==> src/rtl/fetch_pkg.sv <==
// Shared definitions for the instruction fetch queue.
//   ADDR_W_DEFAULT / DEPTH_DEFAULT : default PC width and queue depth
//   INST_W                         : instruction word width
//   fetch_state_e                  : fetch controller states
package fetch_pkg;

  localparam int ADDR_W_DEFAULT = 64;
  localparam int DEPTH_DEFAULT  = 4;
  localparam int INST_W         = 32;

  typedef enum logic [1:0] {
    ST_IDLE    = 2'd0,  // queue full, no request in flight
    ST_REQ     = 2'd1,  // presenting a request to instruction memory
    ST_WAIT    = 2'd2,  // request accepted, waiting for its response
    ST_DISCARD = 2'd3   // request accepted but made stale by a redirect
  } fetch_state_e;

endpackage

==> src/rtl/fetch_fifo.sv <==
// Instruction queue storage: DEPTH entries of {pc, inst}.
//   clk, reset            : clock, asynchronous active-high reset
//   push, push_pc/inst    : write an entry (accepted when not full, or
//                           when a pop happens in the same cycle)
//   pop                   : drop the head entry (ignored when empty)
//   flush                 : empty the queue, wins over push and pop
//   head_valid/pc/inst    : head entry; pc/inst read as zero when empty
//   count                 : number of valid entries
module fetch_fifo
  import fetch_pkg::*;
#(
  parameter int DEPTH  = DEPTH_DEFAULT,
  parameter int ADDR_W = ADDR_W_DEFAULT
) (
  input  logic                       clk,
  input  logic                       reset,
  input  logic                       push,
  input  logic [ADDR_W-1:0]          push_pc,
  input  logic [INST_W-1:0]          push_inst,
  input  logic                       pop,
  input  logic                       flush,
  output logic                       head_valid,
  output logic [ADDR_W-1:0]          head_pc,
  output logic [INST_W-1:0]          head_inst,
  output logic [$clog2(DEPTH):0]     count
);

  localparam int PTR_W = $clog2(DEPTH);
  localparam int CNT_W = $clog2(DEPTH) + 1;
  localparam logic [CNT_W-1:0] FULL_COUNT = CNT_W'(DEPTH);

  logic [ADDR_W-1:0] pc_mem   [DEPTH];
  logic [INST_W-1:0] inst_mem [DEPTH];

  logic [PTR_W-1:0] rd_ptr_reg, rd_ptr_next;
  logic [PTR_W-1:0] wr_ptr_reg, wr_ptr_next;
  logic [CNT_W-1:0] count_reg, count_next;
  logic             pop_eff;
  logic             push_eff;

  assign pop_eff  = pop && (count_reg != '0);
  // A full queue can still take a push if the head leaves in the same cycle.
  assign push_eff = push && ((count_reg != FULL_COUNT) || pop_eff);

  always_comb begin
    rd_ptr_next = rd_ptr_reg;
    wr_ptr_next = wr_ptr_reg;
    count_next  = count_reg;
    if (flush) begin
      rd_ptr_next = '0;
      wr_ptr_next = '0;
      count_next  = '0;
    end else begin
      if (push_eff) wr_ptr_next = wr_ptr_reg + PTR_W'(1);
      if (pop_eff)  rd_ptr_next = rd_ptr_reg + PTR_W'(1);
      if (push_eff && !pop_eff)      count_next = count_reg + CNT_W'(1);
      else if (pop_eff && !push_eff) count_next = count_reg - CNT_W'(1);
    end
  end

  always_ff @(posedge clk or posedge reset) begin
    if (reset) begin
      rd_ptr_reg <= '0;
      wr_ptr_reg <= '0;
      count_reg  <= '0;
    end else begin
      rd_ptr_reg <= rd_ptr_next;
      wr_ptr_reg <= wr_ptr_next;
      count_reg  <= count_next;
    end
  end

  // Storage needs no reset: entries are only visible while count covers them.
  always_ff @(posedge clk) begin
    if (push_eff && !flush) begin
      pc_mem[wr_ptr_reg]   <= push_pc;
      inst_mem[wr_ptr_reg] <= push_inst;
    end
  end

  assign count      = count_reg;
  assign head_valid = (count_reg != '0);
  assign head_pc    = head_valid ? pc_mem[rd_ptr_reg]   : '0;
  assign head_inst  = head_valid ? inst_mem[rd_ptr_reg] : '0;

endmodule

==> src/rtl/fetch_queue.sv <==
// Instruction fetch unit: issues one memory request at a time, buffers
// returned words with their PCs and hands them to the CPU in order.
// A redirect flushes the queue and restarts fetching at redirect_pc; a
// response belonging to a request issued before the redirect is dropped.
//   clk, reset                         : clock, asynchronous active-high reset
//   imem_req_valid/addr/ready          : request channel to instruction memory
//   imem_resp_valid/data               : response channel from memory
//   inst_valid/inst/inst_pc/inst_ready : head of queue towards the CPU
//   redirect_valid/redirect_pc         : taken branch/jump, new fetch target
module fetch_queue
  import fetch_pkg::*;
#(
  parameter int DEPTH  = DEPTH_DEFAULT,
  parameter int ADDR_W = ADDR_W_DEFAULT
) (
  input  logic              clk,
  input  logic              reset,
  output logic              imem_req_valid,
  output logic [ADDR_W-1:0] imem_req_addr,
  input  logic              imem_req_ready,
  input  logic              imem_resp_valid,
  input  logic [INST_W-1:0] imem_resp_data,
  output logic              inst_valid,
  output logic [INST_W-1:0] inst,
  output logic [ADDR_W-1:0] inst_pc,
  input  logic              inst_ready,
  input  logic              redirect_valid,
  input  logic [ADDR_W-1:0] redirect_pc
);

  localparam int CNT_W = $clog2(DEPTH) + 1;
  localparam logic [CNT_W-1:0] FULL_COUNT = CNT_W'(DEPTH);

  fetch_state_e      state_reg, state_next;
  logic [ADDR_W-1:0] fetch_pc_reg, fetch_pc_next;
  logic [CNT_W-1:0]  count;
  logic [CNT_W:0]    post_push_count;
  logic              push;
  logic              pop;

  assign pop = inst_valid && inst_ready;

  // Occupancy after this cycle's push, accounting for a simultaneous pop.
  assign post_push_count = {1'b0, count} + (CNT_W+1)'(1)
                         - {{CNT_W{1'b0}}, pop};

  always_comb begin
    state_next    = state_reg;
    fetch_pc_next = fetch_pc_reg;
    push          = 1'b0;
    case (state_reg)
      ST_IDLE: begin
        if (redirect_valid || (count < FULL_COUNT)) state_next = ST_REQ;
      end
      ST_REQ: begin
        if (redirect_valid) begin
          // An accepted request is in flight; its response is now stale.
          state_next = imem_req_ready ? ST_DISCARD : ST_REQ;
        end else if (imem_req_ready) begin
          state_next    = ST_WAIT;
          fetch_pc_next = fetch_pc_reg + ADDR_W'(4);
        end
      end
      ST_WAIT: begin
        if (redirect_valid) begin
          state_next = imem_resp_valid ? ST_REQ : ST_DISCARD;
        end else if (imem_resp_valid) begin
          push       = 1'b1;
          state_next = (post_push_count < {1'b0, FULL_COUNT}) ? ST_REQ : ST_IDLE;
        end
      end
      ST_DISCARD: begin
        if (imem_resp_valid) state_next = ST_REQ;
      end
      default: state_next = ST_IDLE;
    endcase
    if (redirect_valid) fetch_pc_next = redirect_pc;
  end

  always_ff @(posedge clk or posedge reset) begin
    if (reset) begin
      state_reg    <= ST_IDLE;
      fetch_pc_reg <= '0;
    end else begin
      state_reg    <= state_next;
      fetch_pc_reg <= fetch_pc_next;
    end
  end

  assign imem_req_valid = (state_reg == ST_REQ);
  assign imem_req_addr  = fetch_pc_reg;

  // fetch_pc was advanced on acceptance, so the pending word sits 4 below it.
  fetch_fifo #(
    .DEPTH  (DEPTH),
    .ADDR_W (ADDR_W)
  ) u_fifo (
    .clk        (clk),
    .reset      (reset),
    .push       (push),
    .push_pc    (fetch_pc_reg - ADDR_W'(4)),
    .push_inst  (imem_resp_data),
    .pop        (pop),
    .flush      (redirect_valid),
    .head_valid (inst_valid),
    .head_pc    (inst_pc),
    .head_inst  (inst),
    .count      (count)
  );

endmodule

==> config.mk <==
export PLATFORM = ihp-sg13g2
export DESIGN_NAME = fetch_queue
export DESIGN_NICKNAME = d
export VERILOG_FILES = /design/src/rtl/fetch_pkg.sv /design/src/rtl/fetch_fifo.sv /design/src/rtl/fetch_queue.sv
export SDC_FILE = /design/constraint.sdc
export NUM_CORES = 1
export LEC_CHECK = 0
export BUFFER_PORTS_ARGS = -buffer_cell sg13g2_buf_2
export CORE_UTILIZATION = 50
export CTS_CLUSTER_DIAMETER = 150
export DETAILED_ROUTE_END_ITERATION = 6
export GPL_TIMING_DRIVEN = 0
export PLACE_DENSITY = 0.7
export SLEW_MARGIN = 30
export SYNTH_ARGS = -nofsm -noshare
export SYNTH_HDL_FRONTEND = slang
export SYNTH_HIERARCHICAL = 1
export SYNTH_SLANG_ARGS = --single-unit
==> constraint.sdc <==
create_clock -name clk -period 3 [get_ports clk]
set_input_delay 0.15 -clock clk [delete_from_list [all_inputs] [get_ports clk]]
set_output_delay 0.15 -clock clk [all_outputs]
set_load 0.01 [all_outputs]
; ---- Word-level counts from Yosys, hierarchy flattened
; Memories as Yosys holds them, arrays and structs flattened.
; Index checks and enable logic that the tools add are counted.
[word_totals]
ramBits = 384
memories = 2
input_bits = 102
word_cells = 72
regBits = 73
[memory_table]
columns = memory, depth, width, rd, rd_clocked_by_memory_dff, write_ports, line_no
row1 = u_fifo.pc_mem, 4, 64, 1, 0, 1, fetch_fifo.sv:32  ; logic [ADDR_W-1:0] pc_mem [DEPTH];
row2 = u_fifo.inst_mem, 4, 32, 1, 0, 1, fetch_fifo.sv:33  ; logic [INST_W-1:0] inst_mem [DEPTH];
[op_classes]
n_eq_ne = 8
add_sub_neg = 8
reduce_logical = 20
magnitude_cmp = 2
mux = 27
[op_table]
columns = op, count
row1 = $mux 64, 4
row2 = $add 64x3->64 const B, 1
row3 = $sub 64x3->64 const B, 1
row4 = $mux 32, 1
row5 = $mux 2, 12
row6 = $mux 3, 3
row7 = $pmux 2 s4, 1
row8 = $reduce_bool 2->1, 4
row9 = $logic_and 1x1->1, 6
row10 = $mux 1, 6
row11 = $ne 3x3->1 const B, 2
row12 = $reduce_bool 3->1, 2
row13 = $add 2x1->2 const B, 2
row14 = $add 3x1->4 const B, 1
row15 = $eq 2x2->1 const B, 2
row16 = $lt 4x3->1 const B, 1
row17 = $ne 2x2->1 const B, 2
row18 = $reduce_and 4->1, 1
row19 = $sub 4x1->4, 1
row20 = $add 3x1->3 const B, 1
row21 = $logic_not 1->1, 3
row22 = $lt 3x3->1 const B, 1
row23 = $ne 3x1->1 const B, 1
row24 = $sub 3x1->3 const B, 1
row25 = other kinds (4), 5

; ---- Depth between registers and ports, before layout
; Gate-level depths: netlist of the first run.
[logic_depth]
word_depth = 10
mapped_depth = 13
depth_no_buf = 7

; ---- By module
; The synthesis of the first run kept the hierarchy.
[by_module_without_submodules]
columns = module, area_per_inst_um2, n_inst, seq_area_each_um2, cells_each
row1 = fetch_fifo, 32603.0, 1, 19154.6, 1095
row2 = fetch_queue, 8941.3, 1, 3233.3, 613

; ---- Worst setup path before layout of the first run
; Ideal clock, no wire load.
[synth_path]
kind = reg2reg
from = reg fetch_pc_reg[2], in the netlist imem_req_addr[2]
to = mem u_fifo/pc_mem[0][52] (netlist bit)
t_required_ns = 2.882
setup_ns = 0.118
slack_ns = 1.236
arrival_ns = 1.646
synth_period_minus_slack_ns = 1.764
path_stages_with_launch = 12
path_cell_list = dfrbpq_1 -> buf_8 -> or4_1 -> or4_1 -> buf_4 -> or3_1 -> buf_4 -> or3_1 -> buf_4 -> nor3_2 -> xor2_1 -> mux2_1
[synth_via]
elab_chain_cells = 1
[synth_lines]
columns = element, line_no
row1 = "start, declared", fetch_queue.sv:35  ; logic [ADDR_W-1:0] fetch_pc_reg, fetch_pc_next;
row2 = "start signal, assigned", fetch_queue.sv:86  ; fetch_pc_reg <= fetch_pc_next;
row3 = $sub 64x3->64, fetch_queue.sv:101  ; .push_pc (fetch_pc_reg - ADDR_W'(4)),
row4 = "end, declared", fetch_fifo.sv:32
; No other way between the ends.

; ---- Final worst setup path of the first run
[layout_path]
from = reg u_fifo.count_reg[2], in the netlist u_fifo/count[2]
to = mem u_fifo.inst_mem[1][1]
[layout_via]
elab_chain_cells = 8
elab_cells_between_ends = 9
classes_between = eq/ne: 1 / mux: 2 / reduce/logical: 6
[layout_lines]
columns = element, line_no
row1 = "start, declared", fetch_fifo.sv:37  ; logic [CNT_W-1:0] count_reg, count_next;
row2 = "start signal, assigned", fetch_fifo.sv:69  ; count_reg <= count_next;
row3 = $reduce_bool 3->1, fetch_fifo.sv:82  ; assign head_valid = (count_reg != '0);
row4 = $logic_and 1x1->1, fetch_queue.sv:41  ; assign pop = inst_valid && inst_ready;
row5 = net pop, fetch_queue.sv:39  ; logic pop;
row6 = $logic_and 1x1->1, fetch_fifo.sv:41  ; assign pop_eff = pop && (count_reg != '0);
row7 = $logic_or 1x1->1, fetch_fifo.sv:43  ; assign push_eff = push && ((count_reg != FULL_COUNT) || pop_eff);
row8 = $logic_and 1x1->1, fetch_fifo.sv:43
row9 = $logic_and 1x1->1, fetch_fifo.sv:75  ; if (push_eff && !flush) begin
row10 = $mux 1, fetch_fifo.sv:75
row11 = $mux 1 (not written as such), fetch_fifo.sv:77  ; inst_mem[wr_ptr_reg] <= push_inst;
row12 = "end, declared", fetch_fifo.sv:33
; The timed path passes the listed nets, and every way through them passes these cells.

==> results.yml, run 1 <==
grt:
  globalRouteOverflowTotal: 0
  first_global_vias: 16815
  grt_antenna_before_repair: 0
  wire_length_of_the_first_global_routing_pass_um: 132000
  maximum_number_of_pins_on_one_net_before_global_route_repair: 17
  grt_util_all_layers_pct: 11.1
clock_network:
  htreeDepth: 4
  clock_sink_count: 457
  tritoncts: "built"
  cts_inserted_buffers: 75
  ctsLongestPathBuffers: 3
  clk_latency_ns: 0.32
  clock-root-buffer: "buf_16"
  clk_transition_reported_paths_ns: 0.02
layout:
  fraction_of_final_layout_cells_sized_beyond_drive_strength_1_pct: 18.3
  largest_register_ffs: 256
  layout.core_utilization_pct: 64.3
  area_growth_syn_to_layout_pct: 26.2
  antenna_diode_count: 0
  layout.nets: 2712
  top_register: "u_fifo/pc_mem"
  layout.cells.non_filler: 2616
sta:
  timing.hold.ws_ns: 0.0505
  rsz0062_at_grt: "no"
  timing.slew.headroom_pct: 81.2
  timing.final.max_slew_violations: 0
  max_freq_mhz: 358
  pins_over_their_fanout_limit: 1
  post-route-period-util_pct: 93.2
  finalSetupViolations: 0
  worst_slew_pin_slew_ns: 0.472
  finClkSkew_ns: 0.00627
  final_period_minus_worst_setup_slack_ns: 2.80
  timing.final.hold_violations: 0
  timing.final.ws_setup_ns: 0.204
floorplan:
  rows: 75
  initial_core_util_pct: 51.0
  coreArea_sq_mm: 0.0815
  chipWidth_um: 323
  tapCellCount: 0
  die_area_sq_mm: 0.104
  dieHeight_um: 323
  num_io_pins: 264
worst_setup_path:
  cp_common_cell: "buf_2"
  cp_cell_sequence: "buf_16 > or3_2 > buf_2 > buf_2 > buf_1 > buf_2 > and2_1 > buf_8 > nor2b_2 > a21oi_2 > nand3_1 > buf_4 > buf_8 > buf_2 > buf_8 > buf_1 > mux2_1"
  worstSetupStartpoint: "u_fifo/count[2]$_DFFE_PP0P_"
  critical_path_arrival_ns: 2.99
  cp-end-kind: "register"
  critical-path-slowest-cell: "buf_1"
  setup.worst_path.start_class: "register"
  worstPathBufferInverterCount: 11
  worstPathMaxFanout: 8
  criticalPathCategory: "reg -> reg"
  worst_path_dominant_cell_family: "buffers and inverters"
  critical-path-max-stage-delay_ns: 0.26
  crit-reg2reg-launch: "u_fifo/count[2]$_DFFE_PP0P_"
  cp.required_ns: 3.20
synth:
  synth-seq-cells: 457
  synthesis.area_per_instance_sq_um: 24.3
  synth.top_cells.by_count: "dfrbpq_1 (457), mux2_1 (386), and2_1 (103)"
  dominantRegCellSynth: "dfrbpq_1"
  total_standard_cell_area_after_synthesis_sq_mm: 0.0415
  synth_cell_type_count: 38
  yosys.cell_count.top_type: "dfrbpq_1"
  synth-seq-area-share_pct: 53.9
  synth_warnings: 4
  synth.top_cell.area_share_pct: 53.9
  synthCells: 1708
  yosys.area.top_type: "dfrbpq_1"
  ys_top_cells_by_area: "dfrbpq_1 (54%), mux2_1 (17%), mux4_1 (8.8%)"
placement:
  port_buffers: 262
  finalWeightedCongestion: 0.535
  pre_cts_ws_ns: -0.458
  numPlacedInstances: 2459
  detailed_place_hpwl_um: 69300
power_and_ir_drop:
  irDropWorstVdd_mv: 5.88
  power.total_uw: 15800
  cellPowerDensity_mw_per_mm2: 302
  leakage_uw: 2.24
drt:
  drt.antenna.violating_nets: 0
  detail_route.first_pass.iterations: 4
  routed_via_density: 5.85
  drt_iter0_drc: 706
  drc_markers: 0
  wl_per_cell_um: 34.1
  vias: 15298
  drt_wl_total_um: 89200
run_status:
  violations: "max-fanout violations"
  run_status: "complete, but fails checks"
worst_hold_path:
  timing.hold.worst.start: "imem_resp_data[31]"
  min-delay-path-class: "in -> reg"
run:
  max_cap_viol_count: 0
==> worst reg2reg max path, delay by kind of cell, from the launching register on <==
kind                   cells  stage delay, ns
muxes                      1            0.23
DFF                        1            0.21
AOI/OAI and AO/OA          1            0.11
and+or+nand+nor            4            0.43
buffers and inverters     11            1.70
==> cell type report <==
class | instances | area [sq um]
Clock inverter | 1 | 5.44
Inverter | 21 | 114
Fill cell | 3691 | 29100
Clock buffer | 82 | 3720
Buffer | 153 | 2130
Tie cell | 384 | 2790
Multi-Input combinational cell | 1076 | 16900
Sequential cell | 457 | 22400
Timing Repair Buffer | 442 | 4380
==> cells in the final DEF, fill, tap and decap left out, types with 2 or more instances in the layout <==
cell type      Yosys  final
or2_1              7      7
dfrbpq_1         457    457
buf_1             60    153
buf_8             32     32
buf_4             25     26
o21ai_1           81     81
or4_1              8      8
buf_2             29    304
nor2b_1            5      5
nor4_2             5      5
nor3_2            13     13
nor3_1            25     25
and4_1             2      2
nor4_1            22     22
xor2_1            44     44
nand2b_1          22     22
nand2_1           85     85
nand3b_1           6      6
nor2_1            22     22
a21oi_1            5      5
mux4_1            96     96
nand3_1           28     28
mux2_2             6      6
xnor2_1           64     64
tiehi              1    384
and2_1           103    103
dlygate4sd3_1      0     73
or3_1             13     13
nand4_1           19     19
buf_16             7     89
mux2_1           386    386
and3_1             3      3
inv_1             21     22
==> cell families (layout without fill, tap and decap cells) <==
family | Yosys count | after routing | synth area share, %
AO/OA/AOI/OAI | 89 | 89 | 1.97
XOR/XNOR | 108 | 108 | 3.77
buffers and inverters | 174 | 699 | 5.41
flip-flops | 457 | 457 | 53.9
multiplexers | 488 | 488 | 26.0
other | 1 | 384 | 0.0175
AND/OR/NAND/NOR | 391 | 391 | 8.99
==> path summary, 6_finish.rpt <==
| kind | to | slack, ns | cells past startpoint |
|---|---|---|---|
| min | u_fifo/inst_mem[2][31]$_DFFE_PP_ | 0.05 | 2 |
| min reg2reg | u_fifo/inst_mem[0][25]$_DFFE_PP_ | 0.31 | 1 |
| min in group asynchronous | u_fifo/count[2]$_DFFE_PP0P_ | 0.24 | 2 |
| max in group asynchronous | imem_req_addr[39]$_DFFE_PP0P_ | 1.87 | 5 |
| max reg2reg | u_fifo/inst_mem[1][1]$_DFFE_PP_ | 0.20 | 17 |
| max | u_fifo/inst_mem[1][1]$_DFFE_PP_ | 0.20 | 17 |
==> power breakdown <==
group          total (uW)  switching [uW]  internal [uW]
clock network        5890            1920           3970
logic                1080             493            587
registers            8870             151           8720
==> what timing repair did <==
action,CTS,global route
gates resized for setup,6,9
pin swaps,0,0
endpoints found under the hold margin,82,1
endpoints found under the setup margin,116,78
setup buffers,0,0
hold buffers,72,1
==> metrics by stage <==
stage	area [sq um]	setup TNS [ns]
floorplan	44300	0
global placement	46700	0
detailed placement	47500	-28.94
CTS	52400	0
global route	52400	0
finish	52400	0
==> metal layers <==
metal	track usage, %	vias up	wire [um]
Metal5	0	-	93
Metal4	0.390	4	1980
Metal3	18.1	224	39900
Metal2	26.5	7074	47100
Metal1	-	7996	-
Note: power is estimated with default switching activity, not from simulation.
==> inputs of run 2 (changes only) <==
--- a/config.mk
+++ b/config.mk
@@ -6,11 +6,12 @@
 export NUM_CORES = 1
 export LEC_CHECK = 0
 export BUFFER_PORTS_ARGS = -buffer_cell sg13g2_buf_2
-export CORE_UTILIZATION = 50
+export CORE_UTILIZATION = 60
 export CTS_CLUSTER_DIAMETER = 150
 export DETAILED_ROUTE_END_ITERATION = 6
 export GPL_TIMING_DRIVEN = 0
-export PLACE_DENSITY = 0.7
+export PLACE_DENSITY = 0.84
+export REMOVE_ABC_BUFFERS = 1
 export SLEW_MARGIN = 30
 export SYNTH_ARGS = -nofsm -noshare
 export SYNTH_HDL_FRONTEND = slang
==> run 2 against run 1 <==
Effect of this change: the run still ends with max-fanout violations unresolved; clock-buffer cell count did not move; register-to-register slack got worse by 0.06 ns; routed wire length fell by 3.1%; clock power fell by 1%; sequential share of layout area rose by 1.0 points; critical path type unchanged; critical endpoint is now u_fifo/inst_mem[1][31]$_DFFE_PP_; largest power group unchanged.
==> results.yml, run 2 (synthesis gave the netlist of run 1 again) <==
run_status:
  run_status: "complete, but fails checks"
  violations: "max-fanout violations"
drt:
  drt_iter0_drc: 878
  drt_wl_total_um: 86400
  drt.antenna.violating_nets: 0
  drc_markers: 0
  routed_via_density: 6.13
  detail_route.first_pass.iterations: 5
  wl_per_cell_um: 33.7
  vias: 15686
power_and_ir_drop:
  cellPowerDensity_mw_per_mm2: 308
  leakage_uw: 1.50
  irDropWorstVdd_mv: 4.05
grt:
  grt_antenna_before_repair: 0
  grt_util_all_layers_pct: 12.7
  wire_length_of_the_first_global_routing_pass_um: 131000
  first_global_vias: 16885
  globalRouteOverflowTotal: 0
  maximum_number_of_pins_on_one_net_before_global_route_repair: 17
floorplan:
  coreArea_sq_mm: 0.0685
  initial_core_util_pct: 60.7
  rows: 69
  die_area_sq_mm: 0.0889
  dieHeight_um: 298
  tapCellCount: 0
  chipWidth_um: 298
  num_io_pins: 264
worst_setup_path:
  cp.required_ns: 3.28
  criticalPathCategory: "reg -> reg"
  critical_path_arrival_ns: 3.13
  cp-end-kind: "register"
  worstPathMaxFanout: 8
  setup.worst_path.start_class: "register"
sta:
  timing.final.hold_violations: 0
  timing.slew.headroom_pct: 77.3
  rsz0062_at_grt: "no"
  final_period_minus_worst_setup_slack_ns: 2.86
  fin_setup_tns_ns: 0
  timing.final.max_slew_violations: 0
  pins_over_their_fanout_limit: 1
  post-route-period-util_pct: 95.2
  finalSetupViolations: 0
  finClkSkew_ns: 0.00862
  worst_slew_pin_slew_ns: 0.570
  max_freq_mhz: 350
clock_network:
  clk_transition_reported_paths_ns: 0.02
  tritoncts: "built"
  cts_inserted_buffers: 75
  clock-root-buffer: "buf_8"
  ctsLongestPathBuffers: 3
  htreeDepth: 4
  clk_latency_ns: 0.40
  clock_sink_count: 457
run:
  max_cap_viol_count: 0
layout:
  layout.nets: 2656
  largest_register_ffs: 256
  leading_cell_types_in_the_layout_fill_and_taps_excluded: "dfrbpq_1 (457), mux2_1 (386), tiehi (384)"
  antenna_diode_count: 0
  top_register: "u_fifo/pc_mem"
  fraction_of_final_layout_cells_sized_beyond_drive_strength_1_pct: 14.8
  n_fill_cell: 2587
  area_growth_syn_to_layout_pct: 23.2
  layout_commonest_cell: "dfrbpq_1"
  layout.cells.non_filler: 2560
placement:
  numPlacedInstances: 2380
  port_buffers: 263
  detailed_place_hpwl_um: 63500
  finalWeightedCongestion: 0.561
worst_hold_path:
  min-delay-path-class: "in -> async"
[run 2: changes by cell type in the layout (fill, tap and decap cells not counted)]
cell / change
buf_1: +21
buf_16: -8
buf_2: -36
buf_4: -26
buf_8: -31
dlygate4sd3_1: +24
[run 2: final timing paths]
path	startpoint	to	slack, ns	cells after the start
worst max-delay path	u_fifo/count[1]$_DFFE_PP0P_	u_fifo/inst_mem[1][31]$_DFFE_PP_	0.14	14
worst min-delay path	reset	u_fifo/count[0]$_DFFE_PP0P_	0.15	2
worst max register to register	u_fifo/count[1]$_DFFE_PP0P_	u_fifo/inst_mem[1][31]$_DFFE_PP_	0.14	14
worst min register to register	u_fifo/count[1]$_DFFE_PP0P_	u_fifo/count[2]$_DFFE_PP0P_	0.31	2
max in group asynchronous	reset	imem_req_addr[39]$_DFFE_PP0P_	1.91	6
min in group clk	imem_req_ready	imem_req_addr[55]$_DFFE_PP0P_	0.20	5
[run 2: worst max-delay path, cell delays in order (launching register included)]
cell and delay, ns:
dfrbpq_1 0.18, buf_1 0.13, or3_2 0.20, buf_1 0.15, buf_1 0.22, and2_1 0.13, buf_1 0.15, nor2b_2 0.08
a21oi_2 0.12, nand3_1 0.07, buf_1 0.19, buf_1 0.27, buf_1 0.30, buf_1 0.31, mux2_1 0.25
[run 2: stage by stage]
stage               setup slack [ns]  hold WS, ns  cell area, sq um  utilization (%)  total power (uW)
floorplan                      -1.76        0.203             42200                -              9550
global placement               -5.00        0.309             44600             65.1              9830
detailed placement            -0.212        0.294             45900             67.0              9870
CTS                           0.0965        0.129             51200             74.7             15700
global route                 0.00144        0.137             51200             74.7             16100
finish                         0.145        0.150             51200             74.7             15800
[run 2: repair_timing]
| item | in CTS | in global routing |
|---|---|---|
| hold buffers | 97 | 0 |
| setup buffers | 0 | 0 |
| hold endpoints to repair | 193 | 0 |
| endpoints found under the setup margin | 0 | 32 |
| resized for setup | 0 | 5 |
[run 2: final cells by class]
| type | instances | area, sq um | area share (%) |
|---|---|---|---|
| flip-flops and latches | 457 | 22400 | 43.8 |
| multi-input cells | 1076 | 16900 | 33.0 |
| repair buffers | 539 | 5280 | 10.3 |
| clock buffers | 82 | 3700 | 7.23 |
| tie cells | 384 | 2790 | 5.45 |
| inverters | 21 | 114 | 0.223 |
| clock inverters | 1 | 5.44 | 0.0106 |
[run 2: where the power goes]
part           total (uW)  switching [uW]  internal, uW
combinational        1010             435           575
sequential           8920             194          8720
clock                5830            1890          3950
total               15800            2520         13200
[run 2: routing by layer]
layer / track usage (%) / vias to the layer above / routed length [um]
Metal5: 0 / - / 0
Metal4: 0.476 / 0 / 3070
Metal3: 19.6 / 397 / 37600
Metal2: 31.8 / 7403 / 45700
Metal1: - / 7886 / -
==> inputs of run 3 (changes only) <==
--- a/config.mk
+++ b/config.mk
@@ -5,12 +5,12 @@
 export SDC_FILE = /design/constraint.sdc
 export NUM_CORES = 1
 export LEC_CHECK = 0
-export BUFFER_PORTS_ARGS = -buffer_cell sg13g2_buf_2
 export CORE_UTILIZATION = 60
 export CTS_CLUSTER_DIAMETER = 150
 export DETAILED_ROUTE_END_ITERATION = 6
+export DONT_BUFFER_PORTS = 1
 export GPL_TIMING_DRIVEN = 0
-export PLACE_DENSITY = 0.84
+export PLACE_DENSITY = 0.79
 export REMOVE_ABC_BUFFERS = 1
 export SLEW_MARGIN = 30
 export SYNTH_ARGS = -nofsm -noshare
==> run 3 against run 2 <==
Effect of this change: the flow finishes with violations (negative hold slack, max-fanout violations); die area unchanged; final area shrank 1.8%; register-to-register slack better by 0.07 ns; routed wire length is 1.4% higher; clock power hardly changed; non-clock buffer count is 187 lower; total power is 0.21% higher; critical path type unchanged; largest power group unchanged; highest routed layer is now Metal5.
==> results.yml, run 3 (synthesis gave the netlist of run 1 again) <==
floorplan:
  dieHeight_um: 298
  die_area_sq_mm: 0.0889
  rows: 69
  coreArea_sq_mm: 0.0685
  chipWidth_um: 298
  tapCellCount: 0
  num_io_pins: 264
  initial_core_util_pct: 60.7
grt:
  grt_antenna_before_repair: 0
  grt_util_all_layers_pct: 12.7
  wire_length_of_the_first_global_routing_pass_um: 131000
  globalRouteOverflowTotal: 0
  first_global_vias: 16289
  maximum_number_of_pins_on_one_net_before_global_route_repair: 108
layout:
  fraction_of_final_layout_cells_sized_beyond_drive_strength_1_pct: 5.06
  leading_cell_types_in_the_layout_fill_and_taps_excluded: "dfrbpq_1 (457), mux2_1 (386), tiehi (384)"
  layout.core_utilization_pct: 73.4
  area_growth_syn_to_layout_pct: 21.0
  largest_register_ffs: 256
  layout.cells.non_filler: 2373
  antenna_diode_count: 0
  layout.nets: 2469
  layout_commonest_cell: "dfrbpq_1"
  n_fill_cell: 2544
  top_register: "u_fifo/pc_mem"
worst_setup_path:
  critical-path-slowest-cell: "dlygate4sd3_1"
  worstSetupStartpoint: "imem_req_addr[8]$_DFFE_PP0P_"
  critical-path-max-stage-delay_ns: 0.42
  critPathCapture: "imem_req_addr[44]$_DFFE_PP0P_"
  criticalPathCategory: "reg -> reg"
  ff2ff_setup_slack_ns: 0.22
  setup.worst_path.start_class: "register"
  cp.required_ns: 3.28
  worstPathMaxFanout: 8
  ff2ff_path_depth: 11
  cp-end-kind: "register"
  worst_flop_to_flop_path_endpoint: "imem_req_addr[44]$_DFFE_PP0P_"
  cp_cell_sequence: "buf_1 > nand2_1 > nor3_2 > nand3_1 > buf_1 > buf_1 > buf_1 > nor3_1 > xnor2_1 > o21ai_1 > dlygate4sd3_1"
  critical_path_arrival_ns: 3.07
  cp_common_cell: "buf_1"
  crit-reg2reg-launch: "imem_req_addr[8]$_DFFE_PP0P_"
run:
  max_cap_viol_count: 0
clock_network:
  ctsLongestPathBuffers: 3
  postCtsSetupBuffers: 0
  clk_latency_ns: 0.41
  clock-root-buffer: "buf_8"
  cts_inserted_buffers: 75
  clock_sink_count: 457
  htreeDepth: 4
  tritoncts: "built"
  clk_transition_reported_paths_ns: 0.03
run_status:
  run_status: "complete, but fails checks"
  violations: "negative hold slack, max-fanout violations"
sta:
  timing.final.ws_setup_ns: 0.217
  worst_slew_pin_slew_ns: 0.568
  final_period_minus_worst_setup_slack_ns: 2.78
  timing.slew.headroom_pct: 77.3
  timing.hold.ws_ns: -0.0211
  timing.final.max_slew_violations: 0
  finalSetupViolations: 0
  timing.final.hold_violations: 2
  finClkSkew_ns: 0.00954
  post-route-period-util_pct: 92.8
  rsz0062_at_grt: "no"
  pins_over_their_fanout_limit: 1
  max_freq_mhz: 359
power_and_ir_drop:
  comb_power_share_pct: 6.1
  power_switching_uw: 2530
  sequentialPowerShare_pct: 56.8
  power_internal_uw: 13300
  leakage_uw: 1.56
  irDropWorstVdd_mv: 5.35
  cellPowerDensity_mw_per_mm2: 314
  power.share.switching_pct: 16.0
  power.total_uw: 15800
  clock_share_of_power_pct: 37.1
placement:
  finalWeightedCongestion: 0.580
  port_buffers: 0
  pre_cts_ws_ns: -0.208
  detailed_place_hpwl_um: 59100
  numPlacedInstances: 2090
drt:
  vias: 15436
  drc_markers: 0
  wl_per_cell_um: 36.9
  detail_route.first_pass.iterations: 5
  drt_iter0_drc: 1141
  drt_wl_total_um: 87600
  drt.antenna.violating_nets: 0
  routed_via_density: 6.50
worst_hold_path:
  min-delay-path-class: "in -> reg"
==> run 3: power by group through the flow <==
stage,clock network (uW),logic (uW),registers [uW]
after floorplan,0,612,8940
after global placement,0,701,9020
after detailed placement,0,717,9020
after CTS,5860,927,8960
after global routing,6100,1050,9000
final,5860,971,8970
==> run 3: worst min-delay path by stage <==
stage | from | to | slack [ns] | cells after the start
after CTS | redirect_valid | imem_req_addr[49]$_DFFE_PP0P_ | 0.009 | 3
final | redirect_valid | imem_req_addr[1]$_DFFE_PP0P_ | -0.02 | 1
after global routing | reset | u_fifo/count[0]$_DFFE_PP0P_ | 0.02 | 1
after detailed placement | imem_resp_valid | state_reg[1]$_DFFE_PP0P_ | 0.23 | 1
after global placement | imem_resp_valid | state_reg[1]$_DFFE_PP0P_ | 0.23 | 1
after floorplan | redirect_valid | u_fifo/count[0]$_DFFE_PP0P_ | 0.20 | 1
==> run 3: layer usage <==
layer	up-vias	part of all wire [%]	wire length (um)	global-route usage [%]
Metal1	7501	-	-	-
Metal2	7406	52	45900	31.9
Metal3	515	43	37900	19.7
Metal4	14	4.2	3710	0.519
Metal5	-	0.13	117	0.0425
==> run 3: cell type report <==
cell class | count | area [sq um] | share of cell area [%]
Sequential cell | 457 | 22400 | 44.5
Inverter | 21 | 114 | 0.227
Tie cell | 384 | 2790 | 5.54
Timing Repair Buffer | 352 | 4370 | 8.69
Multi-Input combinational cell | 1076 | 16900 | 33.6
Clock buffer | 82 | 3700 | 7.36
Clock inverter | 1 | 5.44 | 0.0108
==> run 3: per-stage QoR <==
step,cell area (sq um),hold slack [ns],TNS (ns)
floorplan,42200,0.203,-446.24
global placement,42200,0.229,-1546.94
detailed placement,43300,0.229,-4.04
CTS,50200,0.00934,0
global route,50300,0.0198,0
finish,50300,-0.0211,0
==> run 3: what timing repair did <==
| item | 4_1_cts | 5_1_grt |
|---|---|---|
| resized for setup | 5 | 5 |
| setup endpoints to repair | 24 | 136 |
| endpoints found under the hold margin | 200 | 0 |
| hold buffers | 198 | 0 |
==> run 3: critical path, delay by kind of cell, from the launching register on <==
family / cells / cell delay (ns)
AO/OA/AOI/OAI: 1 / 0.15
buffers and inverters: 5 / 1.23
XOR/XNOR: 1 / 0.15
AND/OR/NAND/NOR: 4 / 0.91
flip-flops: 1 / 0.24
